File: config.mk
export PLATFORM = ihp-sg13g2
export DESIGN_NAME = tpu_host_driver
export DESIGN_NICKNAME = d
export VERILOG_FILES = /design/src/rtl/tpu_host_driver.sv
export SDC_FILE = /design/constraint.sdc
export NUM_CORES = 1
export LEC_CHECK = 0
export BUFFER_PORTS_ARGS = -buffer_cell sg13g2_buf_2
export CAP_MARGIN = 20
export CORE_AREA = 22 22 176 179
export CTS_BUF_LIST = sg13g2_buf_8
export CTS_CLUSTER_SIZE = 6
export DETAILED_ROUTE_END_ITERATION = 8
export DIE_AREA = 0 0 198 201
export PLACE_DENSITY = 0.74
export SLEW_MARGIN = 40
export SYNTH_ARGS = -nofsm -noshare
export SYNTH_HDL_FRONTEND = slang
export SYNTH_SLANG_ARGS = --single-unit
File: constraint.sdc
create_clock -name clk -period 2.5 [get_ports clk]
set_input_delay 0 -clock clk [delete_from_list [all_inputs] [get_ports clk]]
set_output_delay 0 -clock clk [all_outputs]
set_load 0.005 [all_outputs]
File: src/rtl/tpu_host_driver.sv
// Host initiator for the 2x2 systolic TPU pins: loads 8 job bytes, waits for done, captures 8 result bytes (timeout via TPU_HOST_TIMEOUT_EN).
// Latency: bytes on pins T+1..T+8 after accept; result valid 8 cycles after first done.
// Backpressure: job_ready only in IDLE; RESULT holds res_* stable until res_ready.
module tpu_host_driver #(
  parameter int TIMEOUT_CYCLES = 64
) (
  input  logic        clk,
  input  logic        rst_n,
  input  logic        job_valid,
  output logic        job_ready,
  input  logic [63:0] job_data,
  input  logic        job_transpose,
  input  logic        job_relu,
  output logic [7:0]  tpu_ui_in,
  output logic [7:0]  tpu_uio_in,
  input  logic [7:0]  tpu_uo_out,
  input  logic        tpu_done,
  output logic        res_valid,
  input  logic        res_ready,
  output logic [63:0] res_data,
  output logic        res_err,
  output logic        busy
);

  typedef enum logic [2:0] {IDLE, LOAD, WAIT_DONE, CAPTURE, RESULT} state_t;

  state_t      state, state_nxt;
  logic [63:0] job_q;
  logic [2:0]  byte_cnt;
  logic [2:0]  next_cnt;
  logic        load_en;
  logic        mode_transpose;
  logic        mode_relu;
  logic        accept;
  logic        last_byte;
  logic        to_expire;

  if (TIMEOUT_CYCLES < 1 || TIMEOUT_CYCLES > 65535) begin : g_bad_timeout
    $error("TIMEOUT_CYCLES must be in 1..65535");
  end

  assign job_ready  = (state == IDLE);
  assign busy       = (state != IDLE);
  assign accept     = job_valid & job_ready;
  assign last_byte  = (byte_cnt == 3'd7);
  assign next_cnt   = byte_cnt + 3'd1;
  assign tpu_uio_in = {5'b00000, mode_relu, mode_transpose, load_en};

`ifdef TPU_HOST_TIMEOUT_EN
  localparam logic [15:0] TO_LAST = 16'(TIMEOUT_CYCLES - 1);
  logic [15:0] to_cnt;

  assign to_expire = (state == WAIT_DONE) && !tpu_done && (to_cnt == TO_LAST);

  // Counter is held at zero outside WAIT_DONE so every wait starts fresh.
  always_ff @(posedge clk or negedge rst_n) begin
    if (!rst_n) begin
      to_cnt <= 16'd0;
    end else if (state != WAIT_DONE) begin
      to_cnt <= 16'd0;
    end else if (!tpu_done) begin
      to_cnt <= to_cnt + 16'd1;
    end
  end
`else
  assign to_expire = 1'b0;
`endif

  always_ff @(posedge clk or negedge rst_n) begin
    if (!rst_n) begin
      state <= IDLE;
    end else begin
      state <= state_nxt;
    end
  end

  always_comb begin
    state_nxt = state;
    case (state)
      IDLE:      if (accept) state_nxt = LOAD;
      LOAD:      if (last_byte) state_nxt = WAIT_DONE;
      WAIT_DONE: begin
        if (tpu_done) state_nxt = CAPTURE;
        else if (to_expire) state_nxt = RESULT;
      end
      CAPTURE:   if (!tpu_done || last_byte) state_nxt = RESULT;
      RESULT:    if (res_ready) state_nxt = IDLE;
      default:   state_nxt = IDLE;
    endcase
  end

  // Pin and result registers; byte_cnt is the shown byte in LOAD, the next capture slot in CAPTURE.
  always_ff @(posedge clk or negedge rst_n) begin
    if (!rst_n) begin
      job_q          <= 64'd0;
      byte_cnt       <= 3'd0;
      load_en        <= 1'b0;
      mode_transpose <= 1'b0;
      mode_relu      <= 1'b0;
      tpu_ui_in      <= 8'd0;
      res_valid      <= 1'b0;
      res_err        <= 1'b0;
      res_data       <= 64'd0;
    end else begin
      case (state)
        IDLE: begin
          if (accept) begin
            job_q          <= job_data;
            mode_transpose <= job_transpose;
            mode_relu      <= job_relu;
            load_en        <= 1'b1;
            tpu_ui_in      <= job_data[7:0];
            byte_cnt       <= 3'd0;
            res_data       <= 64'd0;
            res_err        <= 1'b0;
          end
        end
        LOAD: begin
          if (last_byte) begin
            load_en   <= 1'b0;
            tpu_ui_in <= 8'd0;
            byte_cnt  <= 3'd0;
          end else begin
            byte_cnt  <= next_cnt;
            tpu_ui_in <= job_q[{next_cnt, 3'b000} +: 8];
          end
        end
        WAIT_DONE: begin
          if (tpu_done) begin
            res_data[7:0] <= tpu_uo_out;
            byte_cnt      <= 3'd1;
          end else if (to_expire) begin
            res_valid <= 1'b1;
            res_err   <= 1'b1;
          end
        end
        CAPTURE: begin
          if (!tpu_done) begin
            res_valid <= 1'b1;
            res_err   <= 1'b1;
          end else begin
            res_data[{byte_cnt, 3'b000} +: 8] <= tpu_uo_out;
            byte_cnt <= next_cnt;
            if (last_byte) res_valid <= 1'b1;
          end
        end
        RESULT: begin
          if (res_ready) begin
            res_valid      <= 1'b0;
            mode_transpose <= 1'b0;
            mode_relu      <= 1'b0;
          end
        end
        default: begin
          load_en <= 1'b0;
        end
      endcase
    end
  end

endmodule
# Yosys cells after proc, flatten, opt, wreduce, memory -nomap -nowiden
# Index checks and enable logic that the tools add are counted.
word_totals:
  input_bits: 79
  reg_bits: 147
  elab_cells: 86
op_classes:
  mux: 34
  n_shift: 3
  n_eq_ne: 13
  n_reduce_logical: 21
  addsub: 2
  bitwise: 2
ops:
  columns: ["cell", "count"]
  rows:
  - ["$mux W64", 2]
  - ["$pmux W56 S2", 1]
  - ["$bwmux W64", 1]
  - ["$shift A8 B8 Y64 const A", 1]
  - ["$shiftx A64 B7 Y8", 1]
  - ["$shiftx A8 B8 Y64", 1]
  - ["$mux W3", 9]
  - ["$mux W8", 3]
  - ["$pmux W8 S3", 1]
  - ["$pmux W8 S2", 1]
  - ["$pmux W3 S5", 1]
  - ["$reduce_and A3 Y1", 5]
  - ["$ne A2 B2 Y1 const B", 6]
  - ["$pmux W3 S4", 1]
  - ["$mux W1", 9]
  - ["$neg A6 Y8", 1]
  - ["$pmux W1 S2", 4]
  - ["$reduce_and A4 Y1", 2]
  - ["$reduce_bool A2 Y1", 4]
  - ["$eq A3 B2 Y1 const B", 2]
  - ["$eq A3 B3 Y1 const B", 2]
  - ["$reduce_bool A3 Y1", 2]
  - ["$reduce_and A5 Y1", 1]
  - ["$reduce_and A2 Y1", 2]
  - ["12 further kinds", 12]

# Longest topological paths before layout
# Gate-level depths: netlist of run 1.
depth:
  depth_word: 5
  mapped_depth: 7
  mapped_depth_nobuf: 4

# Worst setup path after synthesis of run 1
# OpenSTA, ideal clock, no wires.
synth_path:
  path_kind: "register to register"
  from: "register state[0]"
  to: "register res_data[12]"
  arrival_time_ns: 0.874
  path_slack_ns: 1.497
  n_path_buf: 3
  path_stages_with_launch: 8
  synth_period_minus_slack_ns: 1.003
  path_cell_list: "dfrbpq_1 buf_8 nand3_1 buf_2 nor3_2 buf_8 nand3_1 o21ai_1"
synth_between:
  elab_chain_cells: 4
synth_lines:
  columns: ["item", "line", "text"]
  rows:
  - ["start, declared", "27", "state_t state, state_nxt;"]
  - ["start signal, assigned", "73", "state <= state_nxt;"]
  - ["$logic_not A3 Y1", "42, 105", null]
  - ["$and A1 B1 Y1", "44", "assign accept = job_valid & job_ready;"]
  - ["$ne A2 B1 Y1 (no source line)", null, null]
  - ["$reduce_and A3 Y1 (no source line)", null, null]
  - ["end signal, assigned by index", "142", "res_data[{byte_cnt, 3'b000} +: 8] <= tpu_uo_out;"]
  - ["end, declared", "20", "output logic [63:0] res_data,"]
# Parallel ways exist; a longest one is shown, timed or not.
# A chain may end at the register's enable or synchronous reset.

# Worst setup path after layout of run 1
layout_path:
  from: "register state[0]"
  to: "register res_data[42]"
# Same word-level chain as after synthesis.

==> results.sh, run 1 <==
export IMPL_outcome="complete, but fails checks"
export IMPL_violated_checks="fanout limit"
export IMPL_clock_skew_ns=0.009328
export IMPL_synth_cell_types=33
export IMPL_cp_arrival_ns=1.88
export IMPL_final_hpwl_from_detailed_placement_um=20860
export IMPL_io_buffers=157
export IMPL_max_freq_mhz=579.5
export IMPL_synth_area_mux_share_pct=10.44
export IMPL_total_cts_buffers=49
export IMPL_post_cts_hold_buffer_count=79
export IMPL_place_gp_congestion=0.5888
export IMPL_cts_num_sinks=139
export IMPL_gr_usage_all_layers_pct=9.942
export IMPL_power_ir_vdd_worst_mv=4.935
export IMPL_critical_path_startpoint_type="flip-flop"
export IMPL_metal2_wire_length_um=15330
export IMPL_antenna_violations_before_repair=0
export IMPL_dr_first_iter_drc_count=300
export IMPL_diodes=0
export IMPL_main_combinational_cell_family_by_area_after_synthesis="simple AND/OR/NAND/NOR gates"
export IMPL_floorplan_rows=41
export IMPL_worst_setup_hold_path_clk_slew_ns=0.03
export IMPL_core_area_um2=23800
export IMPL_synth_simple_area_share_pct=14.30
export IMPL_grt_first_pass_wirelength_um=44290
export IMPL_path_class="flip-flop to flip-flop"
export IMPL_synth_top_flop_cell="dfrbpq_1"
export IMPL_synth_top_area_cell="dfrbpq_1"
export IMPL_metal4_wirelength_um=1009
export IMPL_insertion_delay_ns=0.30
export IMPL_cts_repair_timing_setup_buffer_count=0
export IMPL_p_leak_nw=628.4
export IMPL_pin_count_of_the_biggest_net_entering_global_routing=17
export IMPL_finalMaxSlewViolations=0
export IMPL_first_global_vias=5935
export IMPL_synth_top_cell_area_share_pct=55.97
export IMPL_critPathRequiredTime_ns=2.65
export IMPL_timing_final_hold_violations=0
export IMPL_post_cts_resize_count=0
export IMPL_synth_area_leaders="dfrbpq_1, mux2_1, o21ai_1, nand2_1, inv_1"
export IMPL_cellPowerDensity_nw_per_um2=529.5
export IMPL_share_of_cells_above_drive_strength_1_pct=23.61
export IMPL_leading_cell_type_by_number_of_instances_after_synthesis="dfrbpq_1"
export IMPL_die_width_um=198
export IMPL_ys_top_cells_by_count="dfrbpq_1, o21ai_1, inv_1"
export IMPL_synth_xor_area_share_pct=0
export IMPL_global_route_overflow_total=0
export IMPL_post_synth_instance_area_um2=12170
export IMPL_final_setup_viol_count=0
export IMPL_cts_tree="built"
export IMPL_fraction_of_the_mapped_netlist_area_in_compound_gates_pct=10.24
export IMPL_crit_path_end_kind="flip-flop"
export IMPL_synth_seq_cells=139
export IMPL_ios=163
export IMPL_drt_wl_total_um=29330
export IMPL_timing_slew_headroom_pct=76.86
export IMPL_worst_setup_slack_after_layout_ns=0.7743
export IMPL_drv_max_cap_violation_count=0
export IMPL_well_tap_count=0
export IMPL_clock_path_buffers=3
export IMPL_metal3WireLength_um=13000
export IMPL_seq_area_frac_synth_pct=55.97
export IMPL_fill_cells=1092
export IMPL_clock_tree_htree_level_count=5
export IMPL_syn_to_final_growth_pct=30.30
export IMPL_fin_tns_setup_ns=0
export IMPL_drv_fanout=1
export IMPL_final_antenna_net_count=0
export IMPL_worst_hold_path_type="input port to flip-flop"
export IMPL_syn_inst=647
export IMPL_detail_route_drc_violations=0
export IMPL_place_worst_setup_slack_ns=0.8287
export IMPL_drt_first_pass_iters=5
export IMPL_initial_cell_density_of_the_core_pct=51.11
export IMPL_fin_crit_ns=1.726
export IMPL_die_area_um2=39800
export IMPL_vias=5619
export IMPL_placed_cell_area_um2=13350
export IMPL_cts_root_buffer_cell="buf_8"
export IMPL_final_min_period_over_clock_period_pct=69.03
export IMPL_chip_height_um=201
export IMPL_final_net_count=1023
export IMPL_finalHoldWorstSlack_ns=0.03148
export IMPL_syn_avg_cell_area_um2=18.81
export IMPL_viasPerCell=5.896
export IMPL_yosys_warnings=1
export IMPL_transition_time_at_the_pin_with_the_least_slew_margin_ns=0.5801
export IMPL_cp_max_fo=8
export IMPL_routed_wire_length_per_instance_um=30.78
export IMPL_grt_setup_unrepaired="false"
export IMPL_fin_area_um2=15850
==> report_power, final <==
part / internal, W / switching (W)
Combinational: 0.00101 / 0.000988
Sequential: 0.00396 / 0.000270
Clock: 0.00144 / 0.000724
==> cells in the final DEF, fill, tap and decap left out <==
cell type	instances
buf_2	157
dfrbpq_1	139
o21ai_1	88
inv_1	82
dlygate4sd3_1	79
mux2_1	70
buf_1	59
nand2_1	55
buf_8	49
nand3_1	35
nand2b_1	20
a21oi_1	17
nor2b_1	14
a21o_1	10
nor3_2	9
nor2_1	8
nor3_1	8
and2_1	7
a221oi_1	6
a22oi_1	6
nand3b_1	6
or3_1	5
tielo	5
nor4_2	4
or2_1	3
nand4_1	3
nor2_2	2
or4_1	2
inv_2	1
nand2_2	1
nor2b_2	1
and3_1	1
a21oi_2	1
==> per-layer routing <==
layer   up-vias  track usage (%)  share of wire (%)
Metal1     2884                -                  -
Metal2     2577            25.33                 52
Metal3      158            15.41                 44
Metal5        -                0                  0
Metal4        0           0.2852                3.4
==> worst paths after layout <==
path	from	end	slack, ns	depth (start not counted)
max reg2reg	state[0]$_DFFE_PN0P_	res_data[42]$_DFFE_PN0P_	0.77	6
min	job_valid	mode_relu$_DFFE_PN0P_	0.03	4
min reg2reg	res_data[40]$_DFFE_PN0P_	res_data[40]$_DFFE_PN0P_	0.30	2
min in group asynchronous	rst_n	res_data[35]$_DFFE_PN0P_	0.31	2
max in group asynchronous	rst_n	res_data[14]$_DFFE_PN0P_	1.39	5
max	state[0]$_DFFE_PN0P_	res_data[42]$_DFFE_PN0P_	0.77	6
==> flip-flops by register name (all words and copies together), names as in the netlist <==
signal          count
state               3
byte_cnt            3
mode_relu           1
mode_transpose      1
tpu_ui_in           8
res_valid           1
job_q              56
load_en             1
res_err             1
res_data           64
==> cells by family after synthesis <==
kind of cell    count (synthesis)
compound gates                128
buf+inv                       125
flops                         139
mux                            70
other cells                     1
simple gates                  184
==> critical path: stages (launching register included) <==
cell	delay, ns
dfrbpq_1	0.21
buf_1	0.17
buf_1	0.19
nor2_2	0.11
a22oi_1	0.47
nor3_2	0.25
o21ai_1	0.17
==> through the flow <==
stage                     util (%)  instances  power (W)
after floorplan                  -        651   0.005651
after global placement       56.07        814   0.006079
after detailed placement     56.07        814   0.006133
after CTS                    66.60        953   0.008394
after global routing         66.60        953   0.008763
final                        66.60        953   0.008394
==> cell type report <==
cell class | instances | area (um2) | share of cell area (%)
Sequential cell | 139 | 6809 | 42.95
Tie cell | 5 | 36.29 | 0.2289
Inverter | 72 | 393.7 | 2.483
Clock buffer | 49 | 1156 | 7.290
Timing Repair Buffer | 295 | 3143 | 19.82
Multi-Input combinational cell | 382 | 4257 | 26.85
Clock inverter | 11 | 59.88 | 0.3777
Power figures use the tool's default switching activity.
==> run 2, diff against run 1 <==
--- a/config.mk
+++ b/config.mk
@@ -5,14 +5,15 @@
 export SDC_FILE = /design/constraint.sdc
 export NUM_CORES = 1
 export LEC_CHECK = 0
+export ABC_AREA = 1
 export BUFFER_PORTS_ARGS = -buffer_cell sg13g2_buf_2
 export CAP_MARGIN = 20
-export CORE_AREA = 22 22 176 179
+export CORE_AREA = 22 22 181 184
 export CTS_BUF_LIST = sg13g2_buf_8
 export CTS_CLUSTER_SIZE = 6
 export DETAILED_ROUTE_END_ITERATION = 8
-export DIE_AREA = 0 0 198 201
-export PLACE_DENSITY = 0.74
+export DIE_AREA = 0 0 203 206
+export PLACE_DENSITY = 0.75
 export SLEW_MARGIN = 40
 export SYNTH_ARGS = -nofsm -noshare
 export SYNTH_HDL_FRONTEND = slang
==> constraint.sdc (replaced) <==
create_clock -name clk -period 1.4 [get_ports clk]
set_input_delay 0 -clock clk [delete_from_list [all_inputs] [get_ports clk]]
set_output_delay 0 -clock clk [all_outputs]
set_load 0.005 [all_outputs]
==> run 2 against run 1 <==
The run still ends with fanout limit unresolved; clock power rose by 81%; cell count up 18%; clock skew is 0.0052 ns higher; critical path depth is 2 higher; largest cell class unchanged.
==> results.sh, run 2 <==
export IMPL_outcome="complete, but fails checks"
export IMPL_violated_checks="fanout limit"
export IMPL_synth_area_leaders="dfrbpq_1, nand2_1, mux2_1, o21ai_1, nor2_1"
export IMPL_crit_path_end_kind="flip-flop"
export IMPL_crit_start="state[0]$_DFFE_PN0P_"
export IMPL_synth_top_area_cell="dfrbpq_1"
export IMPL_synth_top_flop_cell="dfrbpq_1"
export IMPL_cp_arrival_ns=1.52
export IMPL_detail_route_drc_violations=0
export IMPL_grt_first_pass_wirelength_um=46660
export IMPL_seq_area_frac_synth_pct=55.26
export IMPL_fin_crit_ns=1.346
export IMPL_clock_path_buffers=3
export IMPL_diodes=0
export IMPL_synth_top_cell_area_share_pct=55.26
export IMPL_place_gp_congestion=0.5709
export IMPL_gr_usage_all_layers_pct=9.953
export IMPL_ios=163
export IMPL_rr_startpoint="state[0]$_DFFE_PN0P_"
export IMPL_die_area_um2=41820
export IMPL_largest_register="res_data"
export IMPL_final_hpwl_from_detailed_placement_um=22030
export IMPL_clock_tree_htree_level_count=5
export IMPL_die_width_um=203
export IMPL_viasPerCell=5.803
export IMPL_timing_critical_path_to="res_data[40]$_DFFE_PN0P_"
export IMPL_pin_count_of_the_biggest_net_entering_global_routing=17
export IMPL_critical_r2r_capture="res_data[40]$_DFFE_PN0P_"
export IMPL_yosys_warnings=1
export IMPL_final_antenna_net_count=0
export IMPL_worst_r2r_setup_slack_ns=0.05
export IMPL_finalCoreUtilization_pct=66.41
export IMPL_share_of_cells_above_drive_strength_1_pct=22.11
export IMPL_fin_tns_setup_ns=0
export IMPL_path_class="flip-flop to flip-flop"
export IMPL_finalMaxSlewViolations=0
export IMPL_cp_max_fo=8
export IMPL_timing_slew_headroom_pct=86.57
export IMPL_post_synth_instance_area_um2=12590
export IMPL_floorplan_rows=42
export IMPL_drv_max_cap_violation_count=0
export IMPL_total_cts_buffers=49
export IMPL_drt_wl_total_um=31420
export IMPL_ys_top_cells_by_count="nand2_1, dfrbpq_1, mux2_1"
export IMPL_layout_top_registers="res_data: 64 flops, job_q: 59 flops, tpu_ui_in: 8 flops"
export IMPL_cts_root_buffer_cell="buf_8"
export IMPL_hold_path_startpoint="tpu_done"
export IMPL_metal4_wirelength_um=1886
export IMPL_cts_num_sinks=142
export IMPL_cts_tree="built"
export IMPL_cellPowerDensity_nw_per_um2=956.1
export IMPL_worst_hold_path_type="input port to flip-flop"
export IMPL_drv_fanout=1
export IMPL_max_ffs_per_register=64
export IMPL_worst_setup_hold_path_clk_slew_ns=0.03
export IMPL_routed_wire_length_per_instance_um=27.90
export IMPL_syn_avg_cell_area_um2=16.04
export IMPL_stdcell_count=1126
export IMPL_power_ir_vdd_worst_mv=37.82
export IMPL_final_cell_mix="nand2_1, buf_2, dfrbpq_1"
export IMPL_finalHoldWorstSlack_ns=0.02084
export IMPL_final_net_count=1193
export IMPL_post_place_cells=980
export IMPL_timing_reg2reg_worst_path_depth=8
export IMPL_max_freq_mhz=743.0
export IMPL_antenna_violations_before_repair=0
export IMPL_dr_first_iter_drc_count=467
export IMPL_syn_to_final_growth_pct=33.06
export IMPL_drt_first_pass_iters=6
export IMPL_well_tap_count=0
export IMPL_synth_seq_cells=142
export IMPL_insertion_delay_ns=0.31
export IMPL_vias=6534
export IMPL_syn_inst=785
export IMPL_timing_final_hold_violations=0
export IMPL_leading_cell_type_by_number_of_instances_after_synthesis="nand2_1"
export IMPL_ff_latch_area_um2=6956
export IMPL_transition_time_at_the_pin_with_the_least_slew_margin_ns=0.3368
export IMPL_multi_input_area_um2=4903
export IMPL_metal3WireLength_um=13550
export IMPL_first_global_vias=6479
export IMPL_total_power_of_the_final_layout_w=0.01602
export IMPL_global_route_overflow_total=0
export IMPL_metal2_wire_length_um=15990
export IMPL_synth_cell_types=24
export IMPL_core_area_um2=25220
export IMPL_chip_height_um=206
export IMPL_final_min_period_over_clock_period_pct=96.14
export IMPL_clock_skew_ns=0.01453
export IMPL_p_leak_nw=660.9
export IMPL_final_setup_viol_count=0
export IMPL_initial_cell_density_of_the_core_pct=49.91
export IMPL_commonest_non_fill_non_tap_cell_in_the_layout="nand2_1"
export IMPL_critPathRequiredTime_ns=1.57
export IMPL_fill_cells=1209
export IMPL_critical_path_startpoint_type="flip-flop"
export IMPL_io_buffers=157
[run 2: cell count changes after synthesis, moves of 12 or more]
cell | before | now
nand2_1 | 55 | 306
o21ai_1 | 88 | 40
inv_1 | 71 | 33
nor2_1 | 8 | 46
mux2_1 | 70 | 47
nor3_1 | 8 | 24
nand3_1 | 35 | 23
[run 2: how the worst min path moves through the flow]
stage,endpoint,cells past startpoint
2_1_floorplan,byte_cnt[0]$_DFFE_PN0P_,0
3_3_place_gp,mode_relu$_DFFE_PN0P_,3
3_5_place_dp,job_q[56]$_DFFE_PN0P_,3
4_1_cts,state[2]$_DFFE_PN0P_,4
5_1_grt,load_en$_DFFE_PN0P_,5
6_report,state[2]$_DFFE_PN0P_,4
[run 2: logic make-up (layout without fill, tap and decap cells)]
family                    count (synthesis)  count (layout)  share of synthesized area (%)
muxes                                    47              47                          6.774
DFF                                     142             142                          55.26
AOI/OAI and AO/OA                        76              76                          5.717
other                                     1               5                        0.05765
xor gates and xnor gates                  1               1                         0.1153
and+or+nand+nor                         432             432                          26.24
buffers and inverters                    86             423                          5.837
[run 2: repair_timing]
action                                  CTS  global route
resized for setup                         0             8
setup buffers                             0             8
hold buffers                             75             0
hold endpoints to repair                 79             0
endpoints found under the setup margin    0            66
[run 2: final cells by class]
class	instances	share of cell area, %
Timing Repair Buffer	320	20.22
Clock buffer	49	6.899
Inverter	40	1.419
Clock inverter	14	0.4549
Tie cell	5	0.2166
Sequential cell	142	41.52
Multi-Input combinational cell	556	29.26
[run 2: critical path, stage by stage (launching register included)]
cell	delay (ns)
dfrbpq_1	0.27
nand2_1	0.19
nor2_2	0.17
buf_2	0.12
nand2_2	0.10
buf_1	0.17
nor2_1	0.08
nand2_1	0.08
nand2_1	0.05
[run 2: power by group]
part           switching, W  total, W  internal, W
logic               0.00253   0.00436      0.00182
clock network       0.00134   0.00393      0.00259
registers          0.000488   0.00773      0.00724
total               0.00436    0.0160       0.0117
[run 2: per-layer routing]
layer	share of wire (%)	GRT usage [%]
Metal3	43	15.12
Metal2	51	25.53
Metal4	6.0	0.4932
Metal5	0	0
[run 2: per-stage QoR]
| stage | instance area, um2 | setup WS [ns] |
|---|---|---|
| 2_1_floorplan | 12620 | 0.3042 |
| 3_3_place_gp | 14220 | 0.09896 |
| 3_5_place_dp | 14220 | 0.04873 |
| 4_1_cts | 16670 | 0.02956 |
| 5_1_grt | 16750 | -0.04989 |
| 6_report | 16750 | 0.05407 |
==> run 3, diff against run 2 <==
--- a/config.mk
+++ b/config.mk
@@ -13,6 +13,7 @@
 export CTS_CLUSTER_SIZE = 6
 export DETAILED_ROUTE_END_ITERATION = 8
 export DIE_AREA = 0 0 203 206
+export HOLD_SLACK_MARGIN = 0.12
 export PLACE_DENSITY = 0.75
 export SLEW_MARGIN = 40
 export SYNTH_ARGS = -nofsm -noshare
==> run 3 against run 2 <==
The flow still finishes with violations (fanout limit); power decreased by 0.19%; cell count about the same; clock-buffer cell count unchanged; critical path type unchanged; critical endpoint is now res_data[62]$_DFFE_PN0P_; largest power group unchanged; highest routed layer is now Metal5.
==> results.sh, run 3 (same netlist as run 2, synthesis figures left out) <==
export IMPL_global_route_overflow_total=0
export IMPL_die_area_um2=41820
export IMPL_grt_first_pass_wirelength_um=46790
export IMPL_final_cell_mix="nand2_1, buf_2, dfrbpq_1"
export IMPL_path_class="flip-flop to flip-flop"
export IMPL_final_net_count=1194
export IMPL_finalCoreUtilization_pct=66.59
export IMPL_cp_max_fo=8
export IMPL_syn_to_final_growth_pct=33.42
export IMPL_first_global_vias=6506
export IMPL_critPathRequiredTime_ns=1.58
export IMPL_die_width_um=203
export IMPL_drv_fanout=1
export IMPL_max_freq_mhz=760.5
export IMPL_outcome="complete, but fails checks"
export IMPL_cts_tree="built"
export IMPL_final_setup_viol_count=0
export IMPL_max_ffs_per_register=64
export IMPL_cp_arrival_ns=1.50
export IMPL_antenna_violations_before_repair=0
export IMPL_power_share_sequential_pct=48.4
export IMPL_power_share_switching_pct=27.16
export IMPL_floorplan_rows=42
export IMPL_worst_hold_path_type="input port to flip-flop"
export IMPL_cellPowerDensity_nw_per_um2=951.8
export IMPL_p_leak_nw=661.3
export IMPL_drt_wl_total_um=31310
export IMPL_share_clk_of_total_power_pct=24.5
export IMPL_transition_time_at_the_pin_with_the_least_slew_margin_ns=0.3374
export IMPL_insertion_delay_ns=0.31
export IMPL_layout_top_registers="res_data: 64 flops, job_q: 59 flops, tpu_ui_in: 8 flops"
export IMPL_final_antenna_net_count=0
export IMPL_net_switching_power_w=0.004342
export IMPL_drv_max_cap_violation_count=0
export IMPL_critical_path_startpoint_type="flip-flop"
export IMPL_cts_root_buffer_cell="buf_8"
export IMPL_clock_path_buffers=3
export IMPL_viasPerCell=5.793
export IMPL_fin_crit_ns=1.315
export IMPL_total_cts_buffers=49
export IMPL_final_hpwl_from_detailed_placement_um=22030
export IMPL_finalMaxSlewViolations=0
export IMPL_placed_cell_area_um2=14220
export IMPL_place_gp_congestion=0.5709
export IMPL_timing_slew_headroom_pct=86.54
export IMPL_internal_power_w=0.01165
export IMPL_pin_count_of_the_biggest_net_entering_global_routing=17
export IMPL_chip_height_um=206
export IMPL_worst_setup_hold_path_clk_slew_ns=0.03
export IMPL_crit_path_end_kind="flip-flop"
export IMPL_power_ir_vdd_worst_mv=36.77
export IMPL_initial_cell_density_of_the_core_pct=49.91
export IMPL_vias=6529
export IMPL_commonest_non_fill_non_tap_cell_in_the_layout="nand2_1"
export IMPL_total_power_of_the_final_layout_w=0.01599
export IMPL_clock_tree_htree_level_count=5
export IMPL_core_area_um2=25220
export IMPL_ios=163
export IMPL_violated_checks="fanout limit"
export IMPL_cts_num_sinks=142
export IMPL_detail_route_drc_violations=0
export IMPL_largest_register="res_data"
export IMPL_gr_usage_all_layers_pct=9.969
export IMPL_final_min_period_over_clock_period_pct=93.93
export IMPL_diodes=0
export IMPL_fin_area_um2=16800
export IMPL_share_of_cells_above_drive_strength_1_pct=21.92
export IMPL_well_tap_count=0
export IMPL_clock_skew_ns=0.01416
export IMPL_routed_wire_length_per_instance_um=27.78
export IMPL_io_buffers=157
export IMPL_power_frac_comb_pct=27.1
export IMPL_dr_first_iter_drc_count=422
export IMPL_drt_first_pass_iters=6
export IMPL_timing_final_hold_violations=0
run 3: through the flow:
| stage | setup TNS, ns | setup WS (ns) | instances | hold WS, ns |
|---|---|---|---|---|
| floorplan | 0 | 0.3042 | 789 | 0.09701 |
| global placement | 0 | 0.09896 | 980 | 0.1680 |
| detailed placement | 0 | 0.04873 | 980 | 0.1704 |
| CTS | 0 | 0.02956 | 1122 | 0.2234 |
| global route | -0.03457 | -0.01433 | 1127 | 0.2243 |
| finish | 0 | 0.08502 | 1127 | 0.2491 |
run 3: routing by layer:
layer / GRT usage, % / vias up / wire length (um)
Metal5: 0 / - / 23
Metal2: 25.62 / 2958 / 15880
Metal4: 0.4932 / 2 / 2006
Metal3: 15.11 / 272 / 13400
Metal1: - / 3297 / -
run 3: timing repair:
item | CTS | global route
hold buffers | 79 | 0
setup buffers | 0 | 5
endpoints found under the hold margin | 147 | 0
resized for setup | 0 | 6
setup endpoints to repair | 0 | 67
run 3: final cells by class:
| cell class | count | area (um2) |
|---|---|---|
| Fill cell | 1197 | 8426 |
| Sequential cell | 142 | 6958 |
| Multi-Input combinational cell | 556 | 4903 |
| Tie cell | 5 | 36.29 |
| Clock inverter | 14 | 76.20 |
| Clock buffer | 49 | 1156 |
| Timing Repair Buffer | 321 | 3429 |
| Inverter | 40 | 239.5 |
run 3: path summary, 6_finish.rpt:
path	from	endpoint	slack [ns]	depth (start not counted)
worst min register to register	res_data[43]$_DFFE_PN0P_	res_data[43]$_DFFE_PN0P_	0.29	2
min in group asynchronous	rst_n	job_q[13]$_DFFE_PN0P_	0.44	3
worst min-delay path	job_data[47]	job_q[47]$_DFFE_PN0P_	0.25	3
worst max-delay path	state[2]$_DFFE_PN0P_	res_data[62]$_DFFE_PN0P_	0.09	8
worst max register to register	state[2]$_DFFE_PN0P_	res_data[62]$_DFFE_PN0P_	0.09	8
max in group asynchronous	rst_n	res_data[43]$_DFFE_PN0P_	0.53	4
run 3: power by group through the flow:
stage          sequential, W  clock (W)  combinational, W
6_report             0.00774    0.00392           0.00433
4_1_cts              0.00771    0.00394           0.00419
2_1_floorplan        0.00757          0           0.00294
5_1_grt              0.00783    0.00413           0.00478
3_5_place_dp         0.00775          0           0.00403
3_3_place_gp         0.00772          0           0.00397
run 3: worst max-delay path: stages, from the launching register on:
cell      delay [ns]
dfrbpq_1        0.22
inv_1           0.08
nand2_1         0.15
nor2_2          0.20
nand2_1         0.15
nand2_2         0.11
buf_1           0.16
nand2_1         0.08
nand2_1         0.05
